**src/rtl/nmi_req_guard_pkg.sv**
```systemverilog
// Shared types and defaults for the nmi request guard (register slice + bus watchdog).
package nmi_req_guard_pkg;

  typedef enum logic [1:0] {
    IDLE = 2'd0,
    REQ  = 2'd1,
    RESP = 2'd2
  } state_e;

  localparam int          NMI_ADDR_W   = 32;
  localparam int          NMI_DATA_W   = 32;
  localparam int          NMI_STRB_W   = 4;
  localparam logic [31:0] ERR_DATA_DEF = 32'hDEAD_BEEF;

endpackage

```
**src/rtl/nmi_req_guard_if.sv**
```systemverilog
// nmi bus: valid/ready handshake with address, write data, byte strobes and read data.
interface nmi_if;
  import nmi_req_guard_pkg::*;

  logic                  valid;
  logic [NMI_ADDR_W-1:0] addr;
  logic [NMI_DATA_W-1:0] wdata;
  logic [NMI_STRB_W-1:0] wstrb;
  logic [NMI_DATA_W-1:0] rdata;
  logic                  ready;

  modport master (output valid, addr, wdata, wstrb, input  rdata, ready);
  modport slave  (input  valid, addr, wdata, wstrb, output rdata, ready);

endinterface

```
**src/rtl/nmi_req_guard_cells.sv**
```systemverilog
// Standard flop cells: dffr (sync active-low reset) and dffer (same, with load enable).
module dffr #(
  parameter int W = 1
) (
  input  logic         clk_i,
  input  logic         rst_n_i,
  input  logic [W-1:0] d,
  output logic [W-1:0] q
);

  always_ff @(posedge clk_i) begin
    if (!rst_n_i) q <= '0;
    else          q <= d;
  end

endmodule

module dffer #(
  parameter int W = 1
) (
  input  logic         clk_i,
  input  logic         rst_n_i,
  input  logic         en,
  input  logic [W-1:0] d,
  output logic [W-1:0] q
);

  always_ff @(posedge clk_i) begin
    if (!rst_n_i) q <= '0;
    else if (en)  q <= d;
  end

endmodule

```
**src/rtl/nmi_req_guard_tmo.sv**
```systemverilog
// Timeout counter: cleared per request, counts stalled cycles, flags the last allowed cycle.
module nmi_req_guard_tmo #(
  parameter int TIMEOUT_CYC = 1024,
  parameter int CNT_W       = $clog2(TIMEOUT_CYC + 1)
) (
  input  logic clk_i,
  input  logic rst_n_i,
  input  logic clr,
  input  logic en,
  output logic hit
);

  localparam logic [CNT_W-1:0] LAST = CNT_W'(TIMEOUT_CYC - 1);

  logic [CNT_W-1:0] cnt_q;

  // Holds at LAST instead of wrapping; the FSM leaves REQ on that cycle anyway.
  always_ff @(posedge clk_i) begin
    if (!rst_n_i)          cnt_q <= '0;
    else if (clr)          cnt_q <= '0;
    else if (en && !hit)   cnt_q <= cnt_q + 1'b1;
  end

  // Ungated terminal count so the FSM's enable never loops back through here.
  assign hit = (cnt_q == LAST);

endmodule

```
**src/rtl/nmi_req_guard.sv**
```systemverilog
// Register slice + watchdog between a core's nmi master and the SoC fabric.
// Optional statistics counters built only when NMI_REQ_GUARD_STAT_EN is defined.
module nmi_req_guard
  import nmi_req_guard_pkg::*;
#(
  parameter  int          TIMEOUT_CYC = 1024,
  localparam int          CNT_W       = $clog2(TIMEOUT_CYC + 1),
  parameter  logic [31:0] ERR_DATA    = ERR_DATA_DEF
) (
  input  logic         clk_i,
  input  logic         rst_n_i,
  nmi_if.slave         up,
  nmi_if.master        dn,
  input  logic         clr_i,
  output logic         timeout_o,
  output logic [31:0]  err_addr_o,
  output logic [31:0]  txn_cnt_o,
  output logic [15:0]  tmo_cnt_o
);

  state_e state_q, state_d;

  logic req_ld, rsp_ld, tmo_set, cnt_clr, cnt_en, tmo_hit;

  logic [NMI_ADDR_W-1:0] addr_q;
  logic [NMI_DATA_W-1:0] wdata_q;
  logic [NMI_STRB_W-1:0] wstrb_q;
  logic [NMI_DATA_W-1:0] rdata_q, rdata_d;

  logic        timeout_d;
  logic        err_ld;
  logic [31:0] err_addr_d;

  always_ff @(posedge clk_i) begin
    if (!rst_n_i) state_q <= IDLE;
    else          state_q <= state_d;
  end

  // dn.ready wins over the terminal count when both land in the same cycle.
  always_comb begin
    state_d = state_q;
    req_ld  = 1'b0;
    rsp_ld  = 1'b0;
    tmo_set = 1'b0;
    cnt_clr = 1'b0;
    cnt_en  = 1'b0;
    unique case (state_q)
      IDLE: begin
        if (up.valid) begin
          req_ld  = 1'b1;
          cnt_clr = 1'b1;
          state_d = REQ;
        end
      end
      REQ: begin
        if (dn.ready) begin
          rsp_ld  = 1'b1;
          state_d = RESP;
        end else begin
          cnt_en = 1'b1;
          if (tmo_hit) begin
            tmo_set = 1'b1;
            rsp_ld  = 1'b1;
            state_d = RESP;
          end
        end
      end
      RESP:    state_d = IDLE;
      default: state_d = IDLE;
    endcase
  end

  nmi_req_guard_tmo #(
    .TIMEOUT_CYC (TIMEOUT_CYC),
    .CNT_W       (CNT_W)
  ) u_tmo (
    .clk_i   (clk_i),
    .rst_n_i (rst_n_i),
    .clr     (cnt_clr),
    .en      (cnt_en),
    .hit     (tmo_hit)
  );

  dffer #(.W(NMI_ADDR_W)) u_addr  (.clk_i(clk_i), .rst_n_i(rst_n_i), .en(req_ld), .d(up.addr),  .q(addr_q));
  dffer #(.W(NMI_DATA_W)) u_wdata (.clk_i(clk_i), .rst_n_i(rst_n_i), .en(req_ld), .d(up.wdata), .q(wdata_q));
  dffer #(.W(NMI_STRB_W)) u_wstrb (.clk_i(clk_i), .rst_n_i(rst_n_i), .en(req_ld), .d(up.wstrb), .q(wstrb_q));

  // Writes capture dn.rdata too, so up.rdata always reflects the last response.
  assign rdata_d = dn.ready ? dn.rdata : ERR_DATA;

  dffer #(.W(NMI_DATA_W)) u_rdata (.clk_i(clk_i), .rst_n_i(rst_n_i), .en(rsp_ld), .d(rdata_d), .q(rdata_q));

  // A timeout in the same cycle as clr_i takes precedence over the clear.
  assign timeout_d  = tmo_set | (timeout_o & ~clr_i);
  assign err_ld     = tmo_set | clr_i;
  assign err_addr_d = tmo_set ? addr_q : 32'h0;

  dffr  #(.W(1))  u_tmo_flag (.clk_i(clk_i), .rst_n_i(rst_n_i), .d(timeout_d), .q(timeout_o));
  dffer #(.W(32)) u_err_addr (.clk_i(clk_i), .rst_n_i(rst_n_i), .en(err_ld), .d(err_addr_d), .q(err_addr_o));

  assign dn.valid = (state_q == REQ);
  assign dn.addr  = addr_q;
  assign dn.wdata = wdata_q;
  assign dn.wstrb = wstrb_q;

  assign up.ready = (state_q == RESP);
  assign up.rdata = rdata_q;

`ifdef NMI_REQ_GUARD_STAT_EN
  logic [31:0] txn_cnt_d;
  logic [15:0] tmo_cnt_d;

  assign txn_cnt_d = txn_cnt_o + {31'h0, (state_q == RESP)};
  assign tmo_cnt_d = (tmo_set && (tmo_cnt_o != 16'hFFFF)) ? tmo_cnt_o + 16'h1 : tmo_cnt_o;

  dffr #(.W(32)) u_txn_cnt (.clk_i(clk_i), .rst_n_i(rst_n_i), .d(txn_cnt_d), .q(txn_cnt_o));
  dffr #(.W(16)) u_tmo_cnt (.clk_i(clk_i), .rst_n_i(rst_n_i), .d(tmo_cnt_d), .q(tmo_cnt_o));
`else
  assign txn_cnt_o = 32'h0;
  assign tmo_cnt_o = 16'h0;
`endif

endmodule
```
**src/flat_wrapper.sv**
```systemverilog
// flat-port wrapper written by rule: the top's interface ports become plain ports
module nmi_req_guard_flat import nmi_req_guard_pkg::*;
#(
  parameter  int          TIMEOUT_CYC = 1024,
  localparam int          CNT_W       = $clog2(TIMEOUT_CYC + 1),
  parameter  logic [31:0] ERR_DATA    = ERR_DATA_DEF
)
  (clk_i, rst_n_i, clr_i, timeout_o, err_addr_o, txn_cnt_o, tmo_cnt_o, up_valid, up_addr, up_wdata, up_wstrb, up_rdata, up_ready, dn_valid, dn_addr, dn_wdata, dn_wstrb, dn_rdata, dn_ready);
  nmi_if up_i ();
  nmi_if dn_i ();
  input  logic clk_i;
  input  logic rst_n_i;
  input  logic clr_i;
  output logic timeout_o;
  output logic [31:0] err_addr_o;
  output logic [31:0] txn_cnt_o;
  output logic [15:0] tmo_cnt_o;
  input wire logic [$bits(up_i.valid)-1:0] up_valid;
  input wire logic [$bits(up_i.addr)-1:0] up_addr;
  input wire logic [$bits(up_i.wdata)-1:0] up_wdata;
  input wire logic [$bits(up_i.wstrb)-1:0] up_wstrb;
  output wire logic [$bits(up_i.rdata)-1:0] up_rdata;
  output wire logic [$bits(up_i.ready)-1:0] up_ready;
  output wire logic [$bits(dn_i.valid)-1:0] dn_valid;
  output wire logic [$bits(dn_i.addr)-1:0] dn_addr;
  output wire logic [$bits(dn_i.wdata)-1:0] dn_wdata;
  output wire logic [$bits(dn_i.wstrb)-1:0] dn_wstrb;
  input wire logic [$bits(dn_i.rdata)-1:0] dn_rdata;
  input wire logic [$bits(dn_i.ready)-1:0] dn_ready;
  assign up_i.valid = up_valid;
  assign up_i.addr = up_addr;
  assign up_i.wdata = up_wdata;
  assign up_i.wstrb = up_wstrb;
  assign up_rdata = up_i.rdata;
  assign up_ready = up_i.ready;
  assign dn_valid = dn_i.valid;
  assign dn_addr = dn_i.addr;
  assign dn_wdata = dn_i.wdata;
  assign dn_wstrb = dn_i.wstrb;
  assign dn_i.rdata = dn_rdata;
  assign dn_i.ready = dn_ready;
  nmi_req_guard #(.TIMEOUT_CYC(TIMEOUT_CYC), .ERR_DATA(ERR_DATA)) u_core (.clk_i(clk_i), .rst_n_i(rst_n_i), .up(up_i), .dn(dn_i), .clr_i(clr_i), .timeout_o(timeout_o), .err_addr_o(err_addr_o), .txn_cnt_o(txn_cnt_o), .tmo_cnt_o(tmo_cnt_o));
endmodule
```
**config.mk**
```make
export PLATFORM = ihp-sg13g2
export DESIGN_NAME = nmi_req_guard_flat
export DESIGN_NICKNAME = d
export VERILOG_FILES = /design/src/rtl/nmi_req_guard_pkg.sv /design/src/rtl/nmi_req_guard_if.sv /design/src/rtl/nmi_req_guard_cells.sv /design/src/rtl/nmi_req_guard_tmo.sv /design/src/rtl/nmi_req_guard.sv /design/src/flat_wrapper.sv
export SDC_FILE = /design/constraint.sdc
export NUM_CORES = 1
export LEC_CHECK = 0
export BUFFER_PORTS_ARGS = -buffer_cell sg13g2_buf_2
export CAP_MARGIN = 30
export CORE_MARGIN = 20
export CORE_UTILIZATION = 46
export DETAILED_ROUTE_END_ITERATION = 16
export PLACE_DENSITY = 0.79
export SYNTH_ARGS = -nofsm -noshare
export SYNTH_HDL_FRONTEND = slang
export SYNTH_SLANG_ARGS = --single-unit
```
**constraint.sdc**
```tcl
create_clock -name clk_i -period 1.2 [get_ports clk_i]
set_clock_uncertainty 0.1 [all_clocks]
set_input_delay 0.24 -clock clk_i [delete_from_list [all_inputs] [get_ports clk_i]]
set_output_delay 0.24 -clock clk_i [all_outputs]
set_load 0.02 [all_outputs]
```
# Word-level counts from Yosys, hierarchy flattened
# Index checks and enable logic that the tools add are counted.
[word_totals]
reg_bits = 146
input_bits = 105
out_inout_bits = 183
wordCells = 39
[classes]
n_addsub = 1
eq_ne = 5
n_mux = 15
bitwise_logic = 5
reduce_logical = 5
[op_table]
columns = ["operator", "n"]
rows = [
  ["two-way mux 32 bit", 2],
  ["adder 11 x 1 -> 11 bit (second input constant)", 1],
  ["== test 11 x 10 -> 1 bit (second input constant)", 1],
  ["two-way mux 1 bit", 9],
  ["two-way mux 2 bit", 3],
  ["case mux 2 bit (2 select lines)", 1],
  ["inequality test 3 x 1 -> 1 bit (second input constant)", 1],
  ["== test 2 x 1 -> 1 bit (second input constant)", 1],
  ["== test 2 bit (second input constant)", 1],
  ["zero test 2 bit", 1],
  ["inequality test 2 bit (second input constant)", 1],
  ["NOT 1 bit", 2],
  ["bitwise OR 1 bit", 2],
  ["AND reduction 2 bit", 1],
  ["OR reduction 2 bit", 1],
  ["AND 1 bit", 1],
  ["logical AND 1 bit", 1],
  ["zero test 1 bit", 1],
]

# Longest topological paths before layout
# Gate-level depths: netlist (run 1).
[logic_depth]
ltp_word = 5
depth_mapped = 8
ltp_nobuf = 5

# Cells and area by module
# From an unflattened synthesis (run 1), not the netlist that was laid out.
[hier_totals]
cells_unflattened = 638
hier_area_um2 = 13383.0
[by_module_without_submodules]
columns = ["mod", "instances", "cells_each", "area_each_um2", "seq_area_each_um2"]
rows = [
  ["dffer at u_core.u_addr ...", 4, 105, 2661.7, 1567.6],
  ["nmi_req_guard", 1, 140, 1295.5, 98.0],
  ["nmi_req_guard_tmo", 1, 62, 1063.2, 538.9],
  ["dffer at u_core.u_wstrb", 1, 13, 312.1, 196.0],
  ["dffr", 1, 3, 65.3, 49.0],
]

# Worst setup path after synthesis (run 1)
# OpenSTA, ideal clock, no wires.
[synth_path]
path_kind = "register -> register"
from = "register u_core.u_tmo.cnt_q[0]"
to = "register u_core.u_err_addr.q[10]"
setup_time_ps = 122
arrival_ps = 1158
t_required_ps = 978
path_slack_ps = -180
path_stages_with_launch = 7
n_path_buf = 2
cell_sequence = "dfrbpq_1 > buf_8 > and4_2 > nand3_1 > nor4_2 > buf_8 > mux2_1"
[synth_via]
elab_chain_len = 5
[synth_rtl]
columns = ["item", "line", "source"]
rows = [
  ["start: declaration", "nmi_req_guard_tmo.sv:15", "logic [CNT_W-1:0] cnt_q;"],
  ["start signal: assignment", "nmi_req_guard_tmo.sv:21", "else if (en && !hit) cnt_q <= cnt_q + 1'b1;"],
  ["== test 11 x 10 -> 1 bit (*)", "nmi_req_guard_tmo.sv:25", "assign hit = (cnt_q == LAST);"],
  ["two-way mux 1 bit (*)", "nmi_req_guard.sv:61", "if (tmo_hit) begin"],
  ["two-way mux 1 bit (*)", "nmi_req_guard.sv:56", "if (dn.ready) begin"],
  ["two-way mux 1 bit (*)", "nmi_req_guard.sv:47", "unique case (state_q)"],
  ["two-way mux 32 bit or bitwise OR 1 bit (tied branches)", "nmi_req_guard.sv:96, nmi_req_guard.sv:95", ""],
  ["end signal: assignment", "nmi_req_guard_cells.sv:29", "if (!rst_n_i) q <= '0;"],
  ["end signal: assignment", "nmi_req_guard_cells.sv:30", "else if (en) q <= d;"],
  ["end: declaration", "nmi_req_guard_cells.sv:25", "output logic [W-1:0] q"],
]
# Mark *: on every way between the ends. The rest lies on a longest branch, timed or not.
# A chain may end at the register's enable or synchronous reset.

# Final worst setup path (run 1)
[layout_path]
from = "register u_core.u_tmo.cnt_q[3]"
to = "register u_core.u_rdata.q[0]"
[layout_via]
elab_chain_len = 4
[layout_rtl]
columns = ["item", "line"]
rows = [
  ["== test 11 x 10 -> 1 bit", "nmi_req_guard_tmo.sv:25"],
  ["two-way mux 1 bit", "nmi_req_guard.sv:61"],
  ["two-way mux 1 bit", "nmi_req_guard.sv:56"],
  ["two-way mux 1 bit", "nmi_req_guard.sv:47"],
  ["end signal: assignment", "nmi_req_guard_cells.sv:29"],
  ["end signal: assignment", "nmi_req_guard_cells.sv:30"],
  ["end: declaration", "nmi_req_guard_cells.sv:25"],
]
# Every way passes these cells.

==> results of run 1 <==
==> per-stage QoR <==
| stage | util | std cells | hold slack, ns |
|---|---|---|---|
| 2_1_floorplan | - | 946 | 0.1761 |
| 3_3_place_gp | 0.6168 | 1199 | 0.1749 |
| 3_5_place_dp | 0.6171 | 1200 | 0.1778 |
| 4_1_cts | 0.7395 | 1367 | 0.05482 |
| 5_1_grt | 0.7568 | 1373 | 0.05950 |
| 6_report | 0.7568 | 1373 | 0.08272 |
==> worst min-delay path, cell delays in order <==
cell and delay (ns):
buf_2 0.11, nor3_1 0.06, mux2_1 0.10
==> state kept, by name (all words and copies together), names as in the netlist <==
name	cells
u_core.state_q	2
u_core.u_addr.q	32
u_core.u_err_addr.q	32
u_core.u_rdata.q	32
u_core.u_tmo.cnt_q	11
u_core.u_tmo_flag.q	1
u_core.u_wdata.q	32
u_core.u_wstrb.q	4
==> power breakdown <==
group | internal (µW) | switching [µW] | total, µW
Sequential | 6850 | 87.6 | 6940
Combinational | 665 | 698 | 1360
Clock | 3980 | 1720 | 5700
==> repair_timing <==
| item | in CTS | in global routing |
|---|---|---|
| setup buffers | 4 | 6 |
| endpoints found under the hold margin | 100 | 0 |
| resized for setup | 8 | 72 |
| cloned | 0 | 0 |
| setup endpoints to repair | 61 | 135 |
| pin swaps | 4 | 16 |
| hold buffers | 100 | 0 |
==> final cells by class <==
type,count,share of cell area
clock buffers,49,0.07405
clock inverters,14,0.003752
multi-input cells,443,0.2203
tie cells,194,0.06932
flip-flops and latches,146,0.3525
inverters,59,0.01635
repair buffers,468,0.2638
==> synthesized netlist by cell type (all sizes together) <==
| master | instances |
|---|---|
| nor2 | 9 |
| mux2 | 34 |
| tielo | 1 |
| nand3b | 2 |
| buf | 104 |
| nor4 | 3 |
| nor2b | 3 |
| nor3 | 38 |
| and2 | 37 |
| nand3 | 15 |
| inv | 59 |
| nand2b | 72 |
| tiehi | 1 |
| and3 | 2 |
| o21ai | 31 |
| a22oi | 8 |
| and4 | 2 |
| dfrbpq | 146 |
| nand2 | 71 |
| a21o | 1 |
| nand4 | 4 |
| a21oi | 111 |
==> logic make-up (layout without fill, tap and decap cells) <==
family | after synthesis | count (layout)
buffers and inverters | 163 | 590
muxes | 34 | 34
AOI/OAI and AO/OA | 151 | 151
DFF | 146 | 146
other | 2 | 194
and+or+nand+nor | 258 | 258
==> layer usage <==
layer | vias up | track usage
Metal5 | - | 0
Metal3 | 240 | 0.1534
Metal4 | 2 | 0.003198
Metal2 | 3102 | 0.2896
Metal1 | 3573 | -
==> layout by cell type, fill, tap and decap left out, types with 2 or more instances in the layout <==
master	Yosys	layout
dfrbpq_2	0	4
a21oi_2	0	27
dlygate4sd3_1	0	100
and3_1	2	2
tiehi	1	146
mux2_1	32	32
a21oi_1	111	84
buf_1	94	64
nor4_2	2	3
buf_2	5	267
nor3_1	38	35
o21ai_1	31	31
nand2_1	71	69
nand2_2	0	2
nand4_1	4	4
inv_1	57	71
and2_1	37	36
buf_16	0	19
inv_4	2	2
dfrbpq_1	146	142
buf_8	4	56
nor3_2	0	3
a22oi_1	8	8
nand2b_1	72	71
nor2_1	9	6
nor2_2	0	3
nand3_1	15	15
nor2b_1	3	2
nand3b_1	2	2
mux2_2	2	2
tielo	1	48
buf_4	1	11
==> worst min path at each step <==
stage	endpoint	slack, ns	from	cells past startpoint
4_1_cts	u_core.u_err_addr.q[4]	0.05	clr_i	3
5_1_grt	u_core.u_err_addr.q[22]	0.06	clr_i	3
6_report	u_core.u_err_addr.q[22]	0.08	clr_i	3
3_3_place_gp	u_core.u_rdata.q[27]	0.17	u_core.u_rdata.q[27]	2
3_5_place_dp	u_core.u_rdata.q[16]	0.18	u_core.u_rdata.q[16]	2
2_1_floorplan	u_core.u_tmo.cnt_q[10]	0.18	u_core.u_tmo.cnt_q[10]	1
==> results.cfg, run 1 <==
[status]
run_status = complete, but fails checks
violations = fanout limit, setup timing

[power_and_ir_drop]
power.leakage_uw = 0.5945
total_power_uw = 14000
irDropWorstVdd_mv = 13.91
power.density_nw_per_um2 = 689.5

[route]
final_antenna_net_count = 0
drtPass1Iterations = 5
drt_wl_total_um = 35270
metal4_length_um = 1531
drt_iter0_drc = 368
top_layer = Metal5
route.layer.metal2.wl_um = 19730
viasPerCell = 5.038
detail_route.wl_per_cell_um = 25.68
drc = 0
wl_metal3_um = 14000
num_vias = 6917

[logic_synthesis]
syn_area_per_cell_um2 = 16.71
ys_types = 29
synth_comb_area_leader = simple AND/OR/NAND/NOR gates
syn_area_um2 = 12600
ys_seq_elements = 146
synth_area_leaders = dfrbpq_1 (57%), a21oi_1 (8.0%), buf_1 (5.4%)
synthSimpleGateAreaFrac = 0.1791
synth_compound_area_frac = 0.1101
yosysTopAreaCellShare = 0.5676
yosysWarnings = 1
synthCells = 754
synthMuxAreaShare = 0.04925
netlist.top_cell.by_area = dfrbpq_1
synth_xor_area_frac = 0
seq_area_frac_synth = 0.5676

[clock_network]
cts_buffers = 49
cts_sinks = 146
tritoncts = done
insertion_delay_ns = 0.37
htree_num_levels = 5
path_clk_slew_ns = 0.03
cts_max_path_buffers = 3
clockRootBuffer = buf_8

[floorplan]
initial_core_util = 0.4695
die_area_um2 = 42230
chipWidth_um = 205.5
core.rowCount = 43
io_pins = 288
core_area_um2 = 26840
die_h_um = 205.5
nWellTaps = 0

[setup_path]
cp_max_fo = 8
endpoint = u_core.u_rdata.q[0]
worstReg2RegStart = u_core.u_tmo.cnt_q[3]
worstSetupPathType = flip-flop to flip-flop
arrival_ns = 1.43
rrSetupSlack_ns = -0.09
r2r_cells = 8
crit_path_top_delay_cell = dfrbpq_2
startpoint = u_core.u_tmo.cnt_q[3]
critPathLaunchType = flip-flop
cp_common_cell = buf_8
cp_top_family = buffers and inverters
worstReg2RegEnd = u_core.u_rdata.q[0]
critPathRequiredTime_ns = 1.34
cp_cell_sequence = buf_2 -> buf_8 -> nand4_1 -> nor4_2 -> o21ai_1 -> buf_8 -> buf_16 -> a21oi_2
worst_setup_path_end_kind = flip-flop
worst_path_largest_cell_delay_ns = 0.18
cp_num_cells = 8
critical_path_buf_inv_count = 4

[layout]
regArea_um2 = 7160
syn_to_final_growth_pct = 61.20
drive_gt1_frac = 0.2935
nNetsFinal = 1466
antenna_cells = 0
final_area_um2 = 20310
n_fill_cell = 1114
multi_input_area_um2 = 4474

[timing]
rsz0062_at_grt = true
fin_ws_ns = -0.09266
drv_fanout = 1
period_needed_ns = 1.293
setup_tns_ns = -3.845
worst_pin_slew_ns = 0.2554
timing.fmax_mhz = 773.6
slew_viol_final = 0
finalSetupViolCount = 63
finalHoldViolations = 0
post-route-period-util = 1.077
relSlewSlack = 0.8981

[worst_hold_path]
worst_hold_path_type = input pin to flip-flop

[global_routing]
overflow = 0
grt_pass1_vias = 7009
grt_pass1_wl_um = 50980
antenna_found_initial = 0
grt_use_total = 0.1074
grt_max_degree = 17

[flow_run]
max_cap_viol_count = 0

[place]
dp_slack_ns = -0.1131
io_buffers = 239
place_congestion = 0.5872
placedInstanceArea_um2 = 16560
dp_hpwl_um = 24360
Note: power is estimated with default switching activity, not from simulation.
==> inputs of run 2 (changes only) <==
Settings changed: TNS_END_PERCENT set to 1.
==> results.cfg, run 2 (synthesis results as in run 1) <==
[status]
run_status = complete, but fails checks
violations = fanout limit, setup timing

[route]
drc = 0
detail_route.wl_per_cell_um = 25.23
final_antenna_net_count = 0
drt_iter0_drc = 325
drt_wl_total_um = 34450
num_vias = 6833
viasPerCell = 5.006
drtPass1Iterations = 5

[power_and_ir_drop]
total_power_uw = 13950
p_int_uw = 11470
clock_power_share = 0.409
pwr-share-seq = 0.497
switching_power_uw = 2480
combPwrFrac = 0.094
power.density_nw_per_um2 = 698.5
power.leakage_uw = 0.6070
switching_share = 0.1778
irDropWorstVdd_mv = 13.94

[floorplan]
nWellTaps = 0
initial_core_util = 0.4695
core.rowCount = 43
die_area_um2 = 42230
chipWidth_um = 205.5
die_h_um = 205.5
io_pins = 288
core_area_um2 = 26840

[timing]
rsz0062_at_grt = true
period_needed_ns = 1.278
finalHoldViolations = 0
whs_ns = 0.08152
finalSetupViolCount = 36
drv_fanout = 1
slew_viol_final = 0
worst_pin_slew_ns = 0.2373
relSlewSlack = 0.9054
timing.fmax_mhz = 782.6
fin_ws_ns = -0.07776
post-route-period-util = 1.065

[clock_network]
cts_buffers = 49
cts_sinks = 146
path_clk_slew_ns = 0.03
htree_num_levels = 5
insertion_delay_ns = 0.36
clockRootBuffer = buf_8
tritoncts = done
cts_max_path_buffers = 3

[setup_path]
worst_setup_path_end_kind = flip-flop
arrival_ns = 1.42
worst_path_largest_cell_delay_ns = 0.19
cp_max_fo = 8
critPathRequiredTime_ns = 1.34
worstSetupPathType = flip-flop to flip-flop
critPathLaunchType = flip-flop
cp_cell_sequence = and4_2 -> nand3_1 -> nor4_2 -> buf_8 -> buf_16 -> mux2_2
crit_path_top_delay_cell = dfrbpq_2

[layout]
layout_common_cells = buf_2 (266), tiehi (146), dfrbpq_1 (142)
antenna_cells = 0
final_common_cell = buf_2
drive_gt1_frac = 0.2703
nNetsFinal = 1458
syn_to_final_growth_pct = 58.46

[place]
place_congestion = 0.5872
dp_hpwl_um = 24360
io_buffers = 239

[global_routing]
overflow = 0
grt_pass1_wl_um = 50950
grt_pass1_vias = 7010
antenna_found_initial = 0
grt_max_degree = 17
grt_use_total = 0.1073

[worst_hold_path]
worst_hold_path_type = input pin to flip-flop

[flow_run]
max_cap_viol_count = 0
run 2: cell type report:
class | count | area [µm²]
Sequential cell | 146 | 7160
Fill cell | 1144 | 6871
Timing Repair Buffer | 460 | 5153
Multi-Input combinational cell | 443 | 4335
Clock buffer | 49 | 1504
Tie cell | 194 | 1408
Inverter | 59 | 332.0
Clock inverter | 14 | 76.20
run 2: through the flow:
stage	setup WS (ns)	std cells	TNS, ns	util	cell area (µm²)
floorplan	-0.1796	946	-5.602	-	13990
global placement	-0.09012	1199	-2.240	0.6168	16550
detailed placement	-0.1131	1200	-3.975	0.6171	16560
CTS	-0.1006	1365	-3.312	0.7389	19830
global route	-0.1419	1365	-6.258	0.7440	19970
finish	-0.07776	1365	-1.946	0.7440	19970
run 2: critical path, delay by kind of cell, from the launching register on:
family	cells	cell delay [ns]
buffers and inverters	2	0.24
flip-flops	1	0.19
multiplexers	1	0.17
AND/OR/NAND/NOR	3	0.46
run 2: repair_timing:
item	4_1_cts	5_1_grt
endpoints found under the hold margin	100	0
pin swaps	4	4
endpoints found under the setup margin	61	135
resized for setup	7	30
hold buffers	100	0
setup buffers	2	0
run 2: per-layer routing:
metal   vias to the layer above  GRT usage  wire length, µm  share of wire
Metal1                     3561          -                -              -
Metal2                     3068     0.2892            19360           0.56
Metal3                      204     0.1534            13850           0.40
Metal4                        0   0.003198             1244          0.036
Metal5                        -          0                0              0
run 2: power by group through the flow:
stage | Combinational (µW) | Sequential [µW] | Clock, µW
global route | 1410 | 6950 | 6020
CTS | 1240 | 6930 | 5770
global placement | 1010 | 6980 | 0
floorplan | 486 | 7070 | 0
finish | 1310 | 6940 | 5700
detailed placement | 1030 | 6980 | 0
run 2: final timing paths:
path	from	endpoint	slack (ns)	depth (start not counted)
worst min register to register	u_core.u_rdata.q[10]	u_core.u_rdata.q[10]	0.19	2
worst max register to register	u_core.u_tmo.cnt_q[0]	u_core.u_err_addr.q[0]	-0.08	6
worst min-delay path	clr_i	u_core.u_err_addr.q[22]	0.08	3
worst max-delay path	u_core.u_tmo.cnt_q[0]	u_core.u_err_addr.q[0]	-0.08	6
